<file path="config.mk">
export PLATFORM = asap7
export DESIGN_NAME = alu_control_unit
export DESIGN_NICKNAME = d
export VERILOG_FILES = /design/src/rtl/alu_control_unit.sv
export SDC_FILE = /design/constraint.sdc
export NUM_CORES = 1
export LEC_CHECK = 0
export BUFFER_PORTS_ARGS = -buffer_cell BUFx2_ASAP7_75t_R
export CAP_MARGIN = 20
export CORE_MARGIN = 1
export CORE_UTILIZATION = 42
export CORNER = TC
export CTS_CLUSTER_DIAMETER = 5
export DETAILED_ROUTE_END_ITERATION = 8
export PLACE_DENSITY = 0.63
export SLEW_MARGIN = 10
export SYNTH_ARGS = -nofsm -noshare
export SYNTH_HDL_FRONTEND = slang
export SYNTH_SLANG_ARGS = --single-unit
</file>
<file path="constraint.sdc">
# times in ps, capacitances in fF
create_clock -name clk -period 1300 [get_ports clk]
set_clock_uncertainty 10 [all_clocks]
set_input_delay 130 -clock clk [delete_from_list [all_inputs] [get_ports clk]]
set_output_delay 130 -clock clk [all_outputs]
set_load 2 [all_outputs]
</file>
<file path="src/rtl/alu_control_unit.sv">
// ALU-side responder for the CPU control-unit handshake: single-cycle ADD/SUB/AND,
// shift-add MUL, and (when ALU_DIV_EN is defined) restoring unsigned DIV.
module alu_control_unit #(
    parameter int WIDTH = 16,
    parameter int CNT_W = 5
) (
    input  logic             clk,
    input  logic             rst,
    input  logic             start,
    input  logic [2:0]       op,
    input  logic [WIDTH-1:0] a,
    input  logic [WIDTH-1:0] b,
    output logic             ack,
    output logic             busy,
    output logic [WIDTH-1:0] result,
    output logic [WIDTH-1:0] result_hi,
    output logic [3:0]       flags,
    output logic             err
);

    localparam int MSB = WIDTH - 1;
    localparam logic [2:0] OP_ADD = 3'b000;
    localparam logic [2:0] OP_SUB = 3'b001;
    localparam logic [2:0] OP_AND = 3'b010;
    localparam logic [2:0] OP_MUL = 3'b011;
`ifdef ALU_DIV_EN
    localparam logic [2:0] OP_DIV = 3'b100;
`endif

    typedef enum logic [4:0] {
        IDLE  = 5'b00001,
        EXEC  = 5'b00010,
        MSTEP = 5'b00100,
`ifdef ALU_DIV_EN
        DSTEP = 5'b01000,
`endif
        DONE  = 5'b10000
    } state_t;

    state_t                 state_r, state_s;
    logic [2:0]             op_r;
    logic [WIDTH-1:0]       a_r, b_r;
    logic [CNT_W-1:0]       cnt_r;
    logic [2*WIDTH-1:0]     work_r;
    logic                   last_step_s;
    logic [WIDTH:0]         add_s;
    logic [WIDTH-1:0]       diff_s;
    logic [WIDTH:0]         mul_sum_s;
    logic [2*WIDTH-1:0]     mul_next_s;
    logic [WIDTH-1:0]       exec_res_s, exec_hi_s;
    logic                   exec_c_s, exec_v_s, exec_err_s;
`ifdef ALU_DIV_EN
    logic [WIDTH:0]         div_trial_s;
    logic [2*WIDTH-1:0]     div_next_s;
`endif

    function automatic logic [3:0] make_flags(input logic [WIDTH-1:0] res,
                                              input logic c, input logic v);
        make_flags = {res[MSB], (res == {WIDTH{1'b0}}), c, v};
    endfunction

    // Counter reaches WIDTH one cycle after the last iteration; that cycle registers the result.
    assign last_step_s = (cnt_r == CNT_W'(WIDTH));
    assign add_s       = {1'b0, a_r} + {1'b0, b_r};
    assign diff_s      = a_r - b_r;
    // work_r = {partial product high, multiplier shifting out LSB-first}
    assign mul_sum_s   = {1'b0, work_r[2*WIDTH-1:WIDTH]}
                       + (work_r[0] ? {1'b0, a_r} : {(WIDTH+1){1'b0}});
    assign mul_next_s  = {mul_sum_s, work_r[WIDTH-1:1]};
`ifdef ALU_DIV_EN
    // work_r = {partial remainder, dividend shifting into quotient}
    assign div_trial_s = {work_r[2*WIDTH-1:WIDTH], work_r[MSB]} - {1'b0, b_r};
    assign div_next_s  = div_trial_s[WIDTH] ? {work_r[2*WIDTH-2:0], 1'b0}
                                            : {div_trial_s[MSB:0], work_r[WIDTH-2:0], 1'b1};
`endif

    assign ack  = state_r[4];
    assign busy = ~state_r[0];

    // State register.
    always_ff @(posedge clk) begin
        if (rst) begin
            state_r <= IDLE;
        end else begin
            state_r <= state_s;
        end
    end

    // Next-state decode.
    always_comb begin
        state_s = state_r;
        case (state_r)
            IDLE: begin
                if (start) begin
                    if (op == OP_MUL) begin
                        state_s = MSTEP;
                    end
`ifdef ALU_DIV_EN
                    else if ((op == OP_DIV) && (b != {WIDTH{1'b0}})) begin
                        state_s = DSTEP;
                    end
`endif
                    else begin
                        state_s = EXEC;
                    end
                end else begin
                    state_s = IDLE;
                end
            end
            EXEC:  state_s = DONE;
            MSTEP: begin
                if (last_step_s) begin
                    state_s = DONE;
                end else begin
                    state_s = MSTEP;
                end
            end
`ifdef ALU_DIV_EN
            DSTEP: begin
                if (last_step_s) begin
                    state_s = DONE;
                end else begin
                    state_s = DSTEP;
                end
            end
`endif
            DONE:    state_s = IDLE;
            default: state_s = IDLE;
        endcase
    end

    // Single-cycle operation results; divide-by-zero is the only DIV case that reaches EXEC.
    always_comb begin
        exec_res_s = {WIDTH{1'b0}};
        exec_hi_s  = {WIDTH{1'b0}};
        exec_c_s   = 1'b0;
        exec_v_s   = 1'b0;
        exec_err_s = 1'b0;
        case (op_r)
            OP_ADD: begin
                exec_res_s = add_s[MSB:0];
                exec_c_s   = add_s[WIDTH];
                exec_v_s   = (a_r[MSB] == b_r[MSB]) && (add_s[MSB] != a_r[MSB]);
            end
            OP_SUB: begin
                exec_res_s = diff_s;
                exec_c_s   = (a_r >= b_r);
                exec_v_s   = (a_r[MSB] != b_r[MSB]) && (diff_s[MSB] != a_r[MSB]);
            end
            OP_AND: begin
                exec_res_s = a_r & b_r;
            end
`ifdef ALU_DIV_EN
            OP_DIV: begin
                exec_res_s = {WIDTH{1'b1}};
                exec_hi_s  = a_r;
                exec_err_s = 1'b1;
            end
`endif
            default: begin
                exec_err_s = 1'b1;
            end
        endcase
    end

    // Operand capture, iteration datapath and registered result/flags.
    always_ff @(posedge clk) begin
        if (rst) begin
            op_r      <= 3'b000;
            a_r       <= {WIDTH{1'b0}};
            b_r       <= {WIDTH{1'b0}};
            cnt_r     <= {CNT_W{1'b0}};
            work_r    <= {(2*WIDTH){1'b0}};
            result    <= {WIDTH{1'b0}};
            result_hi <= {WIDTH{1'b0}};
            flags     <= 4'b0000;
            err       <= 1'b0;
        end else begin
            case (state_r)
                IDLE: begin
                    if (start) begin
                        op_r   <= op;
                        a_r    <= a;
                        b_r    <= b;
                        cnt_r  <= {CNT_W{1'b0}};
                        work_r <= (op == OP_MUL) ? {{WIDTH{1'b0}}, b} : {{WIDTH{1'b0}}, a};
                    end
                end
                EXEC: begin
                    result    <= exec_res_s;
                    result_hi <= exec_hi_s;
                    flags     <= make_flags(exec_res_s, exec_c_s, exec_v_s);
                    err       <= exec_err_s;
                end
                MSTEP: begin
                    if (last_step_s) begin
                        result    <= work_r[MSB:0];
                        result_hi <= work_r[2*WIDTH-1:WIDTH];
                        flags     <= make_flags(work_r[MSB:0],
                                                (work_r[2*WIDTH-1:WIDTH] != {WIDTH{1'b0}}), 1'b0);
                        err       <= 1'b0;
                    end else begin
                        work_r <= mul_next_s;
                        cnt_r  <= cnt_r + CNT_W'(1);
                    end
                end
`ifdef ALU_DIV_EN
                DSTEP: begin
                    if (last_step_s) begin
                        result    <= work_r[MSB:0];
                        result_hi <= work_r[2*WIDTH-1:WIDTH];
                        flags     <= make_flags(work_r[MSB:0], 1'b0, 1'b0);
                        err       <= 1'b0;
                    end else begin
                        work_r <= div_next_s;
                        cnt_r  <= cnt_r + CNT_W'(1);
                    end
                end
`endif
                default: begin
                    op_r <= op_r;
                end
            endcase
        end
    end

endmodule

</file>
# [Yosys cells after proc, flatten, opt, wreduce, memory -nomap -nowiden]
# Cells that the tools add are included.
[totals] reg_bits=114 word_cells=67 inputBits=38 rom_bits=0 n_memories=0 output_inout_bits=39 latchBits=0 ramBits=0
[op_classes] n_mul=0 n_addsub=4 div=0 eq_ne=14 bitwise_logic=2 shifts=0 magnitude_cmp=1 muxes=24 n_reduce_logical=12
[ops] cell="16-bit 2-to-1 mux" n=4
[ops] cell="32-bit 2-to-1 mux" n=2
[ops] cell="16-bit one-hot mux with 2 select lines" n=2
[ops] cell="32-bit one-hot mux with 2 select lines" n=1
[ops] cell="16-bit one-hot mux with 3 select lines" n=1
[ops] cell="16-bit by 16-bit adder with 17-bit output" n=2
[ops] cell="16-bit logical NOT" n=2
[ops] cell="5-bit 2-to-1 mux" n=4
[ops] cell="16-bit AND" n=1
[ops] cell="16-bit greater-or-equal comparator" n=1
[ops] cell="16-bit nonzero test" n=1
[ops] cell="16-bit subtractor" n=1
[ops] cell="5-bit one-hot mux with 3 select lines" n=1
[ops] cell="5-bit one-hot mux with 2 select lines" n=1
[ops] cell="4-bit one-hot mux with 2 select lines" n=1
[ops] cell="3-bit by 2-bit == test with 1-bit output, second input constant" n=2
[ops] cell="2-bit inequality test, second input constant" n=3
[ops] cell="1-bit one-hot mux with 2 select lines" n=3
[ops] cell="5-bit by 1-bit adder with 5-bit output, second input constant" n=1
[ops] cell="5-bit by 1-bit == test with 1-bit output, second input constant" n=1
[ops] cell="5-bit by 2-bit == test with 1-bit output, second input constant" n=1
[ops] cell="5-bit by 3-bit == test with 1-bit output, second input constant" n=1
[ops] cell="5-bit == test, second input constant" n=1
[ops] cell="4-bit 2-to-1 mux" n=1
[ops] cell="other kinds (12)" n=18

# [Longest topological paths before layout]
# Gate-level depths: netlist of the first run.
[depth] word_depth=5 depth_mapped=19 mapped_depth_nobuf=15

# [Worst setup path before layout of the first run]
# No wires, ideal clock.
[synth_path] path_kind="register -> register" startpoint="reg work_r[0]" endpoint="reg work_r[31]" stages_incl_launch_ff=20 required_time_ps=1269.3 setup_time_ps=20.7 arrival_time_ps=653.8 path_slack_ps=615.5 path_buffers=5 period_less_slack_ps=684.5 cell_sequence="DFFHQNx1 > BUFx3 > BUFx2 > BUFx3 > BUFx2 > BUFx2 > NOR2x1 > FAx1 > OA21x2 > OR3x1 > AO33x2 > AO211x2 > MAJx2 > OA21x2 > AO221x2 > AO22x1 > OA211x2 > OR2x2 > MAJx2 > OAI21x1"
[synth_between] elab_chain_len=4
[synth_rtl] item="start: declaration" line="44" rtl="logic [2*WIDTH-1:0] work_r;"
[synth_rtl] item="start signal: assignment" line="173" rtl="work_r <= {(2*WIDTH){1'b0}};"
[synth_rtl] item="start signal: assignment" line="186" rtl="work_r <= (op == OP_MUL) ? {{WIDTH{1'b0}}, b} : {{WIDTH{1'b0}}, a};"
[synth_rtl] item="start signal: assignment" line="203" rtl="work_r <= mul_next_s;"
[synth_rtl] item="16-bit 2-to-1 mux" line="68" rtl="+ (work_r[0] ? {1'b0, a_r} : {(WIDTH+1){1'b0}});"
[synth_rtl] item="16-bit by 16-bit adder with 17-bit output" line="68"
[synth_rtl] item="32-bit 2-to-1 mux" line="196" rtl="if (last_step_s) begin"
[synth_rtl] item="32-bit one-hot mux with 2 select lines" line="179" rtl="case (state_r)"
# Every way passes these cells. The select of a mux whose other input is x is not followed.
# A chain may end at the register's enable or synchronous reset.

# [Worst setup path in the final report of the first run]
# Ends and elaborated chain as after synthesis.

==> out/metrics.cfg, run 1 <==
[routing]
postRouteWirelength_um = 2971
vias = 9457
drc = 0
drt-m2-wl_um = 1222
routed_via_density = 8.118
dr_wl_m4_um = 241
initialDrtViolationCount = 310
detail_route.wl_per_cell_um = 2.550
detail-route-antenna-nets = 0
dr_wl_m3_um = 1455
dr.pass1.iters = 4
routed.top_layer = M5

[sta]
min_period_over_period_pct = 50.14
worst_pin_slew_ps = 242.2
finalSetupTns_ps = 0
finalSetupViolCount = 0
hold_ws_ps = 58.21
hold_viol = 0
fmax_ghz = 1.534
rsz0062_at_grt = false
min_period_ps = 651.9
drv_slew = 0
maxSlewHeadroom_pct = 24.33

[min_path]
min_to = result[1]
holdPathStages = 1
hold_path.class = flip-flop to flip-flop
min_from = result[1]

[synthesis]
synth_comb_area_leader = compound AO/OA/AOI/OAI gates
yosysSeqAreaShare_pct = 26.53
ys_ff_latch = 112
synth_top_area_share_pct = 26.53
synth_xor_area_share_pct = 8.492
synthFlopType = DFFHQNx1
async_reset_ff_share_pct = 0
synth_largest_area_cell = DFFHQNx1
synth-compound-area-share_pct = 29.89
synthAdderAreaFrac_pct = 3.909
syn_avg_cell_area_um2 = 0.1201
synth.area.top_cells = DFFHQNx1 (27%), XNOR2x2 (6.8%), OA211x2 (6.4%), OA21x2 (5.6%), AO21x1 (5.1%)
syn-num-nets = 1066
netlist_instances = 1025
syn_area_um2 = 123.1
ys_types = 45
yosysWarnings = 1
synth_simple_gate_area_share_pct = 22.11

[finish]
layout.nets = 1075
num_antenna_cells = 0
area.growth.synth_to_final_pct = 4.963
fill_cells = 1508
most-common-layout-cells = DFFHQNx1 (111), INVx1 (107), BUFx2 (76), AO21x1 (72)
layout-drive-gt1-share_pct = 44.66
utilization_pct = 44.51
final_common_cell = DFFHQNx1

[clock_tree]
clock_latency_ps = 73
clk_pin_slew_ps = 35
root_buffer = BUFx4
h-tree-depth = 3
cts_resized = 0
numCtsBuffers = 9
cts_tree = built
cts_buffer_depth = 2
hold_buffers = 0
clock_sinks = 112
cts_setup_buffers = 0

[floorplanning]
fp.dieW_um = 19.12
rows = 63
io_pins = 77
start_util_pct = 42.41
design.core.area_um2 = 290.3
design.die.area_um2 = 365.5
chipHeight_um = 19.12

[pwr]
power_density_nw_per_um2 = 2084
p_int_uw = 173.8
vdd_ir_drop_max_v = 0.0005410
combinationalPowerShare_pct = 34.2
seq_power_share_pct = 44.2
clkPwrFrac_pct = 21.7
switchingPower_uw = 95.32
swShare_pct = 35.40
p_leak_uw = 0.1198

[worst_setup_path]
worstSetupPathType = flip-flop to flip-flop
r2r_end = work_r[31]
crit_arrival_ps = 702
crit_fanout = 52
ff2ff_setup_slack_ps = 648
reg2reg_depth = 15
crit_required_ps = 1350
critical_path.endpoint_type = flip-flop
r2r_start = work_r[0]
cp-start-kind = flip-flop

[placement]
dp_hpwl_um = 2136
place_congestion = 0.6210
port_buffers = 76

[grt]
grt_overflow_total = 0
grt.total_usage_pct = 9.666
grt_max_degree = 85
grt_pass1_vias = 8140
grt_pass1_wl_um = 4466

[flow_run]
drv_cap = 0

[outcome]
status = completed

[cell type report]
class | instances | area, um2 | area share, %
clock inverter | 6 | 1.735 | 1.343
inverter | 108 | 4.739 | 3.667
sequential | 112 | 32.67 | 25.29
timing repair buffer | 82 | 6.065 | 4.694
clock buffer | 10 | 1.035 | 0.8012
multi-input combinational | 721 | 79.29 | 61.36
tap | 126 | 3.674 | 2.844
[layer usage]
layer  global-route usage [%]  up-vias
M5                      1.732        0
M4                      2.053       59
M1                          -     3596
M7                          0        -
M2                      23.52     5277
M3                      19.48      525
M6                          0        0
[kinds of logic after synthesis]
logic type / count (synthesis)
AO/OA/AOI/OAI: 319
XOR/XNOR: 65
adder cells (fa/ha/maj): 35
buffers and inverters: 192
flip-flops: 112
AND/OR/NAND/NOR: 302
[flip-flops by register name (all words and copies together) (netlist names)]
register and flops:
work_r 32, state_r 4, a_r 16, err 1
flags 3, cnt_r 5, result 16, b_r 16
result_hi 16, op_r 3
[power groups by stage]
stage,clock network [uW],registers (uW),logic [uW]
6_report,58.3,119,92.0
3_5_place_dp,0,124,91.3
5_1_grt,61.4,120,95.5
2_1_floorplan,0,117,87.8
4_1_cts,58.3,119,91.5
3_3_place_gp,0,124,91.1
[metrics by stage]
step           cell area, um2  setup slack (ps)  power, uW  instances
6_report                129.2             648.1      269.3       1165
5_1_grt                 129.2             631.7      276.5       1165
4_1_cts                 129.2             651.2      268.8       1165
3_5_place_dp            126.4             654.0      214.8       1149
3_3_place_gp            126.4             658.8      214.6       1149
2_1_floorplan           123.1             615.5      204.4       1025
[critical path: stages (launching register included)]
cell and delay [ps]:
DFFHQNx2 139, OR3x1 52, INVx1 15, FAx1 34
OA21x2 37, OR3x1 32, AO33x2 52, AO21x1 27
AO32x1 33, OA21x2 22, AO221x2 42, AO22x1 28
OA211x2 41, OR2x2 26, MAJx2 28, OAI21x1 12
[synth_stat cells (23+ instances only)]
master,count
AND2x2,62
AND3x1,30
AO21x1,72
AO32x1,23
BUFx2,73
DFFHQNx1,112
INVx1,108
MAJx2,32
NAND2x1,49
NOR2x1,41
OA211x2,68
OA21x2,68
OR2x2,45
OR3x1,44
XNOR2x2,52
[worst max-delay path by stage]
stage	start	end	slack, ps	cells past startpoint
after CTS	work_r[0]	work_r[31]	651	15
after global placement	work_r[0]	work_r[31]	659	15
final	work_r[0]	work_r[31]	648	15
after floorplan	work_r[0]	work_r[31]	615	19
after global routing	work_r[0]	work_r[31]	632	15
after detailed placement	work_r[0]	work_r[31]	654	15
(Power assumes the default switching activity.)
==> run 2: changes to the inputs <==
clock period = 650 ps   (was 1300 ps; I/O delays follow)
==> out/metrics.cfg, run 2 (same netlist as run 1, synthesis figures left out) <==
[pwr]
switchingPower_uw = 187.1
p_leak_uw = 0.1224
clkPwrFrac_pct = 25.7
power_density_nw_per_um2 = 4378
combinationalPowerShare_pct = 33.1
p_int_uw = 382.2
vdd_ir_drop_max_v = 0.001276
seq_power_share_pct = 41.1
swShare_pct = 32.85

[routing]
detail-route-antenna-nets = 0
dr_wl_m3_um = 1491
routed_via_density = 7.999
detail_route.wl_per_cell_um = 2.574
drc = 0
routed.top_layer = M5
initialDrtViolationCount = 286
dr_wl_m4_um = 210
drt-m2-wl_um = 1249
postRouteWirelength_um = 3019
dr.pass1.iters = 4
vias = 9383

[placement]
place_congestion = 0.6096
port_buffers = 76
dp_hpwl_um = 2224

[clock_tree]
cts_resized = 0
numCtsBuffers = 9
h-tree-depth = 3
cts_setup_buffers = 0
clock_latency_ps = 73
root_buffer = BUFx4
cts_tree = built
cts_buffer_depth = 2
hold_buffers = 0
clk_pin_slew_ps = 38
clock_sinks = 112

[sta]
finalSetupViolCount = 0
hold_viol = 0
hold_ws_ps = 9.075
rsz0062_at_grt = false
worst_pin_slew_ps = 236.4
finalSetupTns_ps = 0
drv_slew = 0
min_period_over_period_pct = 85.73
maxSlewHeadroom_pct = 26.11
min_period_ps = 557.3
fmax_ghz = 1.794

[finish]
most-common-layout-cells = DFFHQNx1 (111), INVx1 (107), BUFx2 (76), AO21x1 (72)
top_register = work_r
largest_register_ffs = 32
layout-drive-gt1-share_pct = 45.08
fill_cells = 1558
final_common_cell = DFFHQNx1
regArea_um2 = 32.67
layout.nets = 1083
num_antenna_cells = 0
multi_input_area_um2 = 79.29
area.growth.synth_to_final_pct = 5.661

[grt]
grt_pass1_vias = 8273
grt_pass1_wl_um = 4546
grt_max_degree = 57
grt_overflow_total = 0
grt.total_usage_pct = 9.887

[min_path]
holdPathStages = 2
min_from = b[10]
min_to = b_r[10]
hold_path.class = input port to flip-flop

[floorplanning]
design.die.area_um2 = 365.5
chipHeight_um = 19.12
start_util_pct = 42.41
design.core.area_um2 = 290.3
io_pins = 77
rows = 63
fp.dieW_um = 19.12

[worst_setup_path]
ff2ff_setup_slack_ps = 93
crit_arrival_ps = 606
crit_required_ps = 698
r2r_end = work_r[31]
worstSetupPathType = flip-flop to flip-flop
reg2reg_depth = 15
cp-start-kind = flip-flop
r2r_start = work_r[0]
crit_fanout = 5
critical_path.endpoint_type = flip-flop

[outcome]
status = completed

[flow_run]
drv_cap = 0

[run 2: worst max path at each step]
| stage | startpoint | endpoint | slack [ps] | cells past startpoint |
|---|---|---|---|---|
| 5_1_grt | work_r[0] | work_r[31] | 75 | 15 |
| 3_3_place_gp | work_r[0] | work_r[31] | 103 | 15 |
| 3_5_place_dp | work_r[0] | work_r[31] | 96 | 15 |
| 2_1_floorplan | work_r[0] | work_r[31] | 0.9 | 19 |
| 6_report | work_r[0] | work_r[31] | 93 | 15 |
| 4_1_cts | work_r[0] | work_r[31] | 93 | 15 |
[run 2: critical path, cell delays in order (launching register included)]
cell      delay, ps
DFFHQNx2         71
OR3x1            36
INVx1            17
FAx1             37
OA21x2           33
OR3x1            31
AO33x2           49
AO21x1           28
AO32x1           33
OA21x2           22
AO221x2          42
AO22x1           28
OA211x2          40
OR2x2            26
MAJx2            28
OAI21x1          12
[run 2: metrics by stage]
step | utilization [%] | worst slack (ps) | std cells | cell area, um2 | power, uW
floorplan | - | 0.8838 | 1025 | 123.2 | 409.1
global placement | 43.80 | 102.6 | 1157 | 127.1 | 430.4
detailed placement | 43.80 | 96.13 | 1157 | 127.1 | 430.8
CTS | 44.81 | 92.65 | 1173 | 130.1 | 569.1
global route | 44.81 | 75.01 | 1173 | 130.1 | 584.7
finish | 44.81 | 92.74 | 1173 | 130.1 | 569.4
[run 2: power by group through the flow]
stage / clock network (uW) / logic, uW / registers (uW)
floorplan: 0 / 176 / 233
global placement: 0 / 187 / 243
detailed placement: 0 / 187 / 243
CTS: 147 / 188 / 234
global route: 153 / 196 / 235
finish: 146 / 189 / 234
[run 2: cell type report]
type                       count  area share, %
timing repair buffer          90          5.201
clock buffer                  13          1.625
tap                          126          2.825
clock inverter                 3         0.6277
multi-input combinational    721          60.96
inverter                     108          3.643
sequential                   112          25.12
[run 2: layer usage]
| metal | up-vias | global-route usage [%] |
|---|---|---|
| M2 | 5251 | 23.84 |
| M5 | 0 | 2.024 |
| M3 | 459 | 20.35 |
| M4 | 61 | 1.516 |
| M7 | - | 0 |
| M1 | 3612 | - |
| M6 | 0 | 0 |
==> run 3: changes to the inputs <==
MAX_ROUTING_LAYER = M5   (was unset)
SLEW_MARGIN = 20   (was 10)
==> out/metrics.cfg, run 3 (same netlist as run 1, synthesis figures left out) <==
[sta]
hold_ws_ps = 10.99
drv_slew = 0
worst_pin_slew_ps = 237.3
rsz0062_at_grt = false
finalSetupTns_ps = 0
hold_viol = 0
min_period_ps = 561.4
min_period_over_period_pct = 86.37
finalSetupViolCount = 0
maxSlewHeadroom_pct = 25.84
fmax_ghz = 1.781

[finish]
most-common-layout-cells = DFFHQNx1 (111), INVx1 (107), BUFx2 (77), AO21x1 (72)
area.growth.synth_to_final_pct = 5.448
final_common_cell = DFFHQNx1
layout-drive-gt1-share_pct = 45.08
num_antenna_cells = 0
layoutNonFillerInstCount = 1173
fill_cells = 1539
largest_register_ffs = 32
layout.nets = 1083
top_register = work_r

[floorplanning]
chipHeight_um = 19.12
start_util_pct = 42.41
design.die.area_um2 = 365.5
design.core.area_um2 = 290.3
fp.dieW_um = 19.12
rows = 63
io_pins = 77

[worst_setup_path]
crit_arrival_ps = 611
critical_path.endpoint_type = flip-flop
worstSetupPathType = flip-flop to flip-flop
r2r_start = work_r[0]
reg2reg_depth = 15
ff2ff_setup_slack_ps = 89
r2r_end = work_r[31]
cp-start-kind = flip-flop
crit_required_ps = 699
crit_fanout = 5

[clock_tree]
cts_setup_buffers = 0
cts_tree = built
clk_pin_slew_ps = 36
cts_buffer_depth = 2
root_buffer = BUFx4
numCtsBuffers = 9
clock_latency_ps = 72
h-tree-depth = 3
clock_sinks = 112
hold_buffers = 0
cts_resized = 0

[placement]
port_buffers = 76
numPlacedInstances = 1157
dp_hpwl_um = 2212
place_congestion = 0.6730

[min_path]
min_to = b_r[5]
holdPathStages = 2
hold_path.class = input port to flip-flop
min_from = b[5]

[routing]
routed_via_density = 7.953
dr.pass1.iters = 4
postRouteWirelength_um = 3022
initialDrtViolationCount = 238
vias = 9329
dr_wl_m4_um = 190
drc = 0
detail-route-antenna-nets = 0
detail_route.wl_per_cell_um = 2.576
dr_wl_m3_um = 1515
drt-m2-wl_um = 1261

[grt]
grt_max_degree = 57
grt_overflow_total = 0
grt_pass1_vias = 8206
grt.total_usage_pct = 12.83
grt_pass1_wl_um = 4526

[pwr]
power_density_nw_per_um2 = 4243
vdd_ir_drop_max_v = 0.001270
p_leak_uw = 0.1216

[outcome]
status = completed

[flow_run]
drv_cap = 0

run 3: how the worst max path moves through the flow:
stage,from,slack (ps),endpoint
final,work_r[0],89,work_r[31]
after global routing,work_r[0],77,work_r[31]
after CTS,work_r[0],93,work_r[31]
after detailed placement,work_r[0],96,work_r[31]
after global placement,work_r[0],103,work_r[31]
after floorplan,work_r[0],0.9,work_r[31]
run 3: area by class of cell:
class	instances	area [um2]	area share [%]
clock buffer	12	1.545	1.191
clock inverter	4	1.123	0.8649
tap	126	3.674	2.831
timing repair buffer	90	6.765	5.212
inverter	108	4.739	3.650
sequential	112	32.67	25.17
multi-input combinational	721	79.29	61.08
run 3: report_power, final:
group | switching (uW) | leakage [uW] | internal (uW) | total, uW
clock network | 77.2 | 0.00262 | 49.9 | 127
registers | 18.7 | 0.0249 | 216 | 234
logic | 91.5 | 0.0941 | 97.7 | 189
run 3: per-stage QoR:
step           util [%]  area [um2]  total power (uW)  setup WS (ps)
3_3_place_gp      43.80       127.1             430.3          102.6
3_5_place_dp      43.80       127.1             430.6          95.57
4_1_cts           44.72       129.8             549.7          93.13
6_report          44.72       129.8             550.7          88.58
2_1_floorplan         -       123.2             409.1         0.8838
5_1_grt           44.72       129.8             564.5          77.31
run 3: worst max-delay path: stages (launching register included):
cell and delay (ps):
DFFHQNx2 71, OR3x1 37, INVx1 17, FAx1 38
OA21x2 33, OR3x1 31, AO33x2 51, AO21x1 29
AO32x1 33, OA21x2 21, AO221x2 42, AO22x1 28
OA211x2 40, OR2x2 26, MAJx2 28, OAI21x1 12
run 3: routing by layer:
metal,share of wire (%),global-route usage (%)
M4,6.3,1.419
M2,42,23.35
M6,0,-
M7,0,-
M3,50,20.72
M5,1.8,1.934
